File: config.mk
export PLATFORM = ihp-sg13g2
export DESIGN_NAME = pipeline_ctrl
export DESIGN_NICKNAME = d
export VERILOG_FILES = /design/src/rtl/pipe_pkg.sv /design/src/rtl/io_handshake.sv /design/src/rtl/pipeline_ctrl.sv
export SDC_FILE = /design/constraint.sdc
export NUM_CORES = 1
export LEC_CHECK = 0
export BUFFER_PORTS_ARGS = -buffer_cell sg13g2_buf_1
export CAP_MARGIN = 20
export CORE_UTILIZATION = 25
export DETAILED_ROUTE_END_ITERATION = 16
export PLACE_DENSITY = 0.45
export SYNTH_ARGS = -nofsm -noshare
export SYNTH_HDL_FRONTEND = slang
export SYNTH_SLANG_ARGS = --single-unit
File: constraint.sdc
create_clock -name clk -period 1.2 [get_ports clk]
set_input_delay 0.18 -clock clk [delete_from_list [all_inputs] [get_ports clk]]
set_output_delay 0.18 -clock clk [all_outputs]
set_load 0.005 [all_outputs]
File: src/rtl/pipe_pkg.sv
// Shared definitions for the 5-stage pipeline controller.
package pipe_pkg;

  typedef enum logic [1:0] {
    RUN    = 2'd0,
    IOWAIT = 2'd1,
    HALT   = 2'd2
  } state_t;

  localparam int RET_W_DEF = 16;

  localparam int STG_F = 0;
  localparam int STG_D = 1;
  localparam int STG_E = 2;
  localparam int STG_M = 3;
  localparam int STG_W = 4;
  localparam int N_STG = 5;

endpackage

File: src/rtl/io_handshake.sv
// IO port handshake: holds req until ack, then remembers completion until M advances.
module io_handshake (
  input  logic clk,
  input  logic rst_n,
  input  logic start,
  input  logic ack,
  input  logic advance,
  output logic req,
  output logic done
);

  always_ff @(posedge clk) begin
    if (!rst_n) begin
      req  <= 1'b0;
      done <= 1'b0;
    end else if (req) begin
      if (ack) begin
        req  <= 1'b0;
        done <= 1'b1;
      end
    end else if (start) begin
      req <= 1'b1;
    end else if (advance) begin
      // done only needs to survive the one edge that lets the IO instruction leave M
      done <= 1'b0;
    end
  end

endmodule

File: src/rtl/pipeline_ctrl.sv
// Turns hazard-unit requests into stage enables/flushes, tracks stage validity,
// freezes for IO transfers and HALT, and counts retired instructions.
module pipeline_ctrl
  import pipe_pkg::*;
#(
  parameter int RET_W = RET_W_DEF
) (
  input  logic             clk,
  input  logic             rst_n,
  input  logic             stallF,
  input  logic             stallD,
  input  logic             pcsrcD,
  input  logic             ioM,
  input  logic             haltW,
  input  logic             io_ack,
  output logic             enF,
  output logic             enD,
  output logic             enE,
  output logic             enM,
  output logic             enW,
  output logic             flushD,
  output logic             flushE,
  output logic             validD,
  output logic             validE,
  output logic             validM,
  output logic             validW,
  output logic             io_req,
  output logic             halted,
  output logic [RET_W-1:0] retired
);

  function automatic logic [RET_W-1:0] sat_inc(input logic [RET_W-1:0] v);
    return (v == {RET_W{1'b1}}) ? v : v + 1'b1;
  endfunction

  state_t           state;
  logic             io_done;
  logic             io_start;
  logic             freeze;
  logic             advance;
  logic [N_STG-1:0] en;

  assign io_start = (state == RUN) && validM && ioM && !io_done;
  assign freeze   = (state != RUN) || io_start;
  assign advance  = !freeze;

  always_comb begin
    en     = '1;
    flushD = 1'b0;
    flushE = 1'b0;
    if (rst_n) begin
      if (freeze) begin
        en = '0;
      end else begin
        en[STG_F] = !stallF;
        en[STG_D] = !stallD;
        flushD    = pcsrcD;
        flushE    = stallD;
      end
    end
  end

  assign enF = en[STG_F];
  assign enD = en[STG_D];
  assign enE = en[STG_E];
  assign enM = en[STG_M];
  assign enW = en[STG_W];

  always_ff @(posedge clk) begin
    if (!rst_n) begin
      state  <= RUN;
      halted <= 1'b0;
    end else begin
      case (state)
        RUN: begin
          if (io_start) begin
            state <= IOWAIT;
          end else if (validW && haltW) begin
            state  <= HALT;
            halted <= 1'b1;
          end
        end
        IOWAIT: begin
          if (io_ack) state <= RUN;
        end
        HALT:    halted <= 1'b1;
        default: state  <= RUN;
      endcase
    end
  end

  // Stage valid tracking: bits move only on unfrozen edges
  always_ff @(posedge clk) begin
    if (!rst_n) begin
      validD <= 1'b0;
      validE <= 1'b0;
      validM <= 1'b0;
      validW <= 1'b0;
    end else if (advance) begin
      validD <= flushD ? 1'b0 : (en[STG_D] ? 1'b1 : validD);
      validE <= stallD ? 1'b0 : validD;
      validM <= validE;
      validW <= validM;
    end
  end

  always_ff @(posedge clk) begin
    if (!rst_n) begin
      retired <= '0;
    end else if (advance && validW) begin
      retired <= sat_inc(retired);
    end
  end

  io_handshake u_io (
    .clk     (clk),
    .rst_n   (rst_n),
    .start   (io_start),
    .ack     (io_ack),
    .advance (advance),
    .req     (io_req),
    .done    (io_done)
  );

endmodule

==> results of run 1 <==
cell families (layout without fill, tap and decap cells):
logic type	count (synthesis)	in the layout	synth area share, %
other	1	25	0.307
DFF	25	25	51.9
AOI/OAI and AO/OA	16	16	6.46
and+or+nand+nor	78	78	30.9
muxes	2	2	1.61
xor gates and xnor gates	8	8	4.92
buffers and inverters	12	76	3.92
metrics by stage:
stage / setup WS [ns] / power, mW / std cells
3_3_place_gp: 0.0424 / 1.19 / 217
5_1_grt: -0.00763 / 1.59 / 230
6_report: 0.0865 / 1.52 / 230
2_1_floorplan: 0.146 / 1.17 / 166
3_5_place_dp: 0.0293 / 1.19 / 217
4_1_cts: 0.000873 / 1.54 / 224
repair_timing:
| item | in CTS | in global routing |
|---|---|---|
| pin swaps | 0 | 4 |
| endpoints found under the setup margin | 4 | 16 |
| resized for setup | 2 | 4 |
| setup buffers | 0 | 6 |
layer usage:
layer / global-route usage [%] / part of all wire (%)
Metal4: 0 / 0.56
Metal5: 0 / 0
Metal2: 8.37 / 48
Metal3: 7.01 / 51
synthesized netlist by cell type:
master | instances | area [um2]
a21oi_1 | 10 | 90.7
a221oi_1 | 1 | 14.5
a22oi_1 | 1 | 10.8
and2_1 | 3 | 27.2
and3_1 | 4 | 50.8
and4_1 | 5 | 72.6
buf_1 | 5 | 36.3
buf_8 | 1 | 23.6
dfrbpq_1 | 25 | 1220
inv_1 | 6 | 32.7
mux2_1 | 1 | 18.1
mux2_2 | 1 | 20.0
nand2_1 | 13 | 94.3
nand2b_1 | 4 | 36.3
nand3_1 | 2 | 18.1
nand3b_1 | 2 | 25.4
nand4_1 | 6 | 65.3
nor2_1 | 20 | 145
nor2_2 | 2 | 21.8
nor3_1 | 10 | 90.7
nor3_2 | 1 | 16.3
nor4_1 | 4 | 43.5
o21ai_1 | 4 | 36.3
or2_1 | 1 | 9.07
or3_1 | 1 | 12.7
tiehi | 1 | 7.26
xnor2_1 | 7 | 102
xor2_1 | 1 | 14.5
critical path: stages, from the launching register on:
cell and delay, ns:
dfrbpq_1 0.19, nand3b_1 0.11, buf_2 0.11, nand4_1 0.10, buf_2 0.13, nor4_1 0.18, xnor2_1 0.14, nor2_1 0.05
cell type report:
cell class              count  area (um2)  share of cell area (%)
repair buffers             62         461                    15.1
clock buffers               5        72.6                    2.38
flip-flops and latches     25        1230                    40.2
inverters                   6        32.7                    1.07
clock inverters             3        16.3                   0.535
multi-input cells         104        1060                    34.7
tie cells                  25         181                    5.95
report_power, final:
group,total (mW),internal (mW),switching [mW]
logic,0.0461,0.0157,0.0304
clock network,0.346,0.162,0.184
registers,1.13,1.13,0.00165
total,1.52,1.31,0.216
how the worst max path moves through the flow:
stage	endpoint	cells past startpoint	startpoint	slack, ns
2_1_floorplan	retired[10]	6	u_io.done	0.15
3_3_place_gp	retired[11]	5	retired[3]	0.04
3_5_place_dp	retired[11]	5	retired[3]	0.03
4_1_cts	enD	5	u_io.done	0.0009
5_1_grt	enD	5	state[0]	-0.008
6_report	retired[10]	7	u_io.done	0.09
flip-flops by register name (all words and copies together) (netlist names):
signal and count:
validW 1, validE 1, validM 1, u_io.req 1
retired 16, state 2, validD 1, u_io.done 1
halted 1
==> impl_metrics.ini, run 1 <==
[sta]
drv_fanout = 0
maxSlewHeadroom_pct = 91.1
slew_viol_final = 0
finalSetupViolCount = 0
worst_hold_slack_ns = 0.147
min_period_over_period_pct = 92.8
min_period_ns = 1.11
max_freq_ghz = 0.898
finalSetupTns_ns = 0
finClkSkew_ns = 0.00542
worst_slew_pin_slew_ns = 0.223
hold_violations = 0

[flow_run]
maxCapViolCount = 0

[power_and_ir_drop]
peakVddDrop_mv = 3.86
leakagePower_nw = 379
p_per_area_nw_per_um2 = 499

[cells_and_area]
area_delta_synth_final_pct = 29.2
drive_gt1_share_pct = 7.83
layout_common_cells = buf_1, tiehi, dfrbpq_1
final_area_um2 = 3050
finalNetCount = 237
layout_commonest_cell = buf_1
fillCellCount = 639
fin_util_pct = 33.5
n_antenna_cell = 0

[floorplan]
die_x_um = 132
taps = 0
fp.coreArea_um2 = 9120
start_util_pct = 25.9
die-area_um2 = 17500
rows = 25
ioPinCount = 37
die_height_um = 132

[cts]
clkTransAtPathRegs_ns = 0.05
cts_made_buffers = 5
cts_root_buf = buf_4
clock_path_buffers = 2
cts.sinks = 25
clock_latency_ns = 0.20
postCtsHoldBufs = 0
cts_tree = done
htreeDepth = 2

[synthesis]
yosysWarnings = 1
synthCells = 142
netlist_area_um2 = 2360
seq_area_frac_synth_pct = 51.9
ys_seq_elements = 25
synth.distinct_cells = 28
postSynthAreaPerCell_um2 = 16.6

[route]
wl_mm = 4.61
routed-wl-metal4_um = 26
dr.pass1.iters = 4
first_iter_violations = 29
ant_nets = 0
vias_per_cell = 5.05
wl_metal3_mm = 2.35
metal2_length_mm = 2.24
wl_per_cell_um = 20.1
drc = 0
vias = 1161

[min_path]
hold_start = pcsrcD
whs_path_depth = 2
min_path_type = input pin to flip-flop
holdPathEnd = validD

[outcome]
outcome = finished clean

[place]
detailed_place_hpwl_mm = 3.77
portBuffers = 36
placed_area_um2 = 2890
gp_congestion = 0.518

[critical_path]
cp-end-kind = flip-flop
path_max_fanout = 5
crit_type = flip-flop to flip-flop
worstReg2RegStart = u_io.done
required_ns = 1.28
crit_arrival_ns = 1.20
startpoint_type = flip-flop
r2r_end = retired[10]
worstRegToRegCells = 7
ff2ff_setup_slack_ns = 0.09

[global_route]
grt_pass1_vias = 1221
grt_max_degree = 9
track_usage_pct = 3.81
grt_pass1_wl_mm = 7.39
antenna_found_initial = 0
grt_overflow = 0
(Power assumes the default switching activity.)
==> inputs of run 2 (changes only) <==
Settings changed: CORE_UTILIZATION 25 to 30, PLACE_DENSITY 0.45 to 0.52.
==> impl_metrics.ini, run 2 (synthesis gave the netlist of run 1 again) <==
[floorplan]
taps = 0
ioPinCount = 37
fp.coreArea_um2 = 7680
die_height_um = 124
start_util_pct = 30.7
rows = 23
die-area_um2 = 15300
die_x_um = 124

[sta]
drv_fanout = 0
finClkSkew_ns = 0.00532
slew_viol_final = 0
finalSetupViolCount = 0
rsz0062_at_grt = true
worst_slew_pin_slew_ns = 0.228
hold_violations = 0
min_period_over_period_pct = 94.3
maxSlewHeadroom_pct = 90.9
min_period_ns = 1.13
max_freq_ghz = 0.883
worst_hold_slack_ns = 0.152
finalWorstSetupSlack_ns = 0.0679

[cells_and_area]
final_area_um2 = 3030
fillCellCount = 507
area.sequential_um2 = 1220
largest_reg_flops = 16
finalNetCount = 237
multi_input_area_um2 = 1050
area_delta_synth_final_pct = 28.4
regMostFlops = retired
n_antenna_cell = 0
top_regs = retired: 16 flops, state: 2 flops
layout_common_cells = buf_1, dfrbpq_1, tiehi
layout_commonest_cell = buf_1
drive_gt1_share_pct = 6.52

[critical_path]
ff2ff_setup_slack_ns = 0.07
worstReg2RegStart = retired[2]
required_ns = 1.28
startpoint_type = flip-flop
crit_type = flip-flop to flip-flop
r2r_end = retired[6]
worstRegToRegCells = 5
crit_arrival_ns = 1.21
cp-end-kind = flip-flop
crit_start = retired[2]
path_max_fanout = 5

[route]
vias_per_cell = 5.07
dr.pass1.iters = 4
drc = 0
wl_per_cell_um = 19.6
first_iter_violations = 50
vias = 1165
ant_nets = 0
wl_mm = 4.51

[power_and_ir_drop]
p_sw_share_pct = 14.6
p_sw_mw = 0.223
p_seq_share_pct = 73.9
peakVddDrop_mv = 4.68
leakagePower_nw = 295
p_per_area_nw_per_um2 = 504
p_comb_share_pct = 3.0
clkPwrFrac_pct = 23.1
p_int_mw = 1.30

[global_route]
track_usage_pct = 4.16
grt_max_degree = 9
grt_pass1_wl_mm = 7.06
antenna_found_initial = 0
grt_overflow = 0
grt_pass1_vias = 1167

[place]
placed_area_um2 = 2870
gp_congestion = 0.540
portBuffers = 36
detailed_place_hpwl_mm = 3.56
place_ws_ns = 0.0380

[cts]
clock_latency_ns = 0.20
clkTransAtPathRegs_ns = 0.05
htreeDepth = 2
cts_tree = done
cts_made_buffers = 5
cts_root_buf = buf_4
postCtsHoldBufs = 0
clock_path_buffers = 2
cts.sinks = 25

[outcome]
outcome = finished clean

[min_path]
hold_start = pcsrcD
whs_path_depth = 2
min_path_type = input pin to flip-flop
holdPathEnd = validD

[flow_run]
maxCapViolCount = 0
run 2: cell count changes in the layout (fill, tap and decap cells not counted):
cell / previous run / this run
buf_1: 59 / 60
buf_4: 6 / 5
dfrbpq_1: 24 / 25
dfrbpq_2: 1 / 0
nor4_1: 3 / 4
nor4_2: 1 / 0
run 2: area by class of cell:
| cell class | count | share of cell area (%) |
|---|---|---|
| repair buffers | 62 | 15.0 |
| clock buffers | 5 | 2.40 |
| tie cells | 25 | 5.99 |
| flip-flops and latches | 25 | 40.4 |
| inverters | 6 | 1.08 |
| multi-input cells | 104 | 34.6 |
| clock inverters | 3 | 0.539 |
run 2: power by group through the flow:
stage,combinational [mW],sequential [mW],clock [mW]
after floorplan,0.0262,1.15,0
after global placement,0.0453,1.15,0
after detailed placement,0.0448,1.15,0
after CTS,0.0456,1.13,0.377
after global routing,0.0531,1.13,0.411
final,0.0460,1.13,0.353
run 2: per-stage QoR:
stage / utilization [%] / std cells / TNS, ns / power (mW)
after detailed placement: 37.3 / 214 / 0 / 1.19
after CTS: 38.8 / 224 / 0 / 1.55
after global placement: 37.3 / 214 / 0 / 1.19
final: 39.5 / 230 / 0 / 1.53
after floorplan: - / 166 / 0 / 1.17
after global routing: 39.5 / 230 / -0.0467 / 1.59
run 2: timing repair:
item	in CTS	in global routing
pin swaps	1	5
endpoints found under the hold margin	0	0
resized for setup	3	2
setup buffers	2	6
cloned	0	0
setup endpoints to repair	7	17
run 2: worst max-delay path: stages (launching register included):
cell and delay (ns):
dfrbpq_1 0.23, and4_2 0.23, and4_1 0.20, nand4_1 0.16
xor2_1 0.13, nor2_1 0.06
run 2: layer usage:
metal	wire, um	GRT usage (%)
Metal2	2180	9.41
Metal3	2280	7.46
Metal4	48	0
Metal5	0	0
run 2: worst max-delay path by stage:
stage                             end  slack, ns  depth (start not counted)
final                      retired[6]       0.07                          5
after global routing      retired[10]      -0.02                          7
after CTS                      flushD       0.02                          5
after detailed placement  retired[10]       0.04                          5
after global placement    retired[11]       0.05                          5
after floorplan           retired[10]       0.15                          6
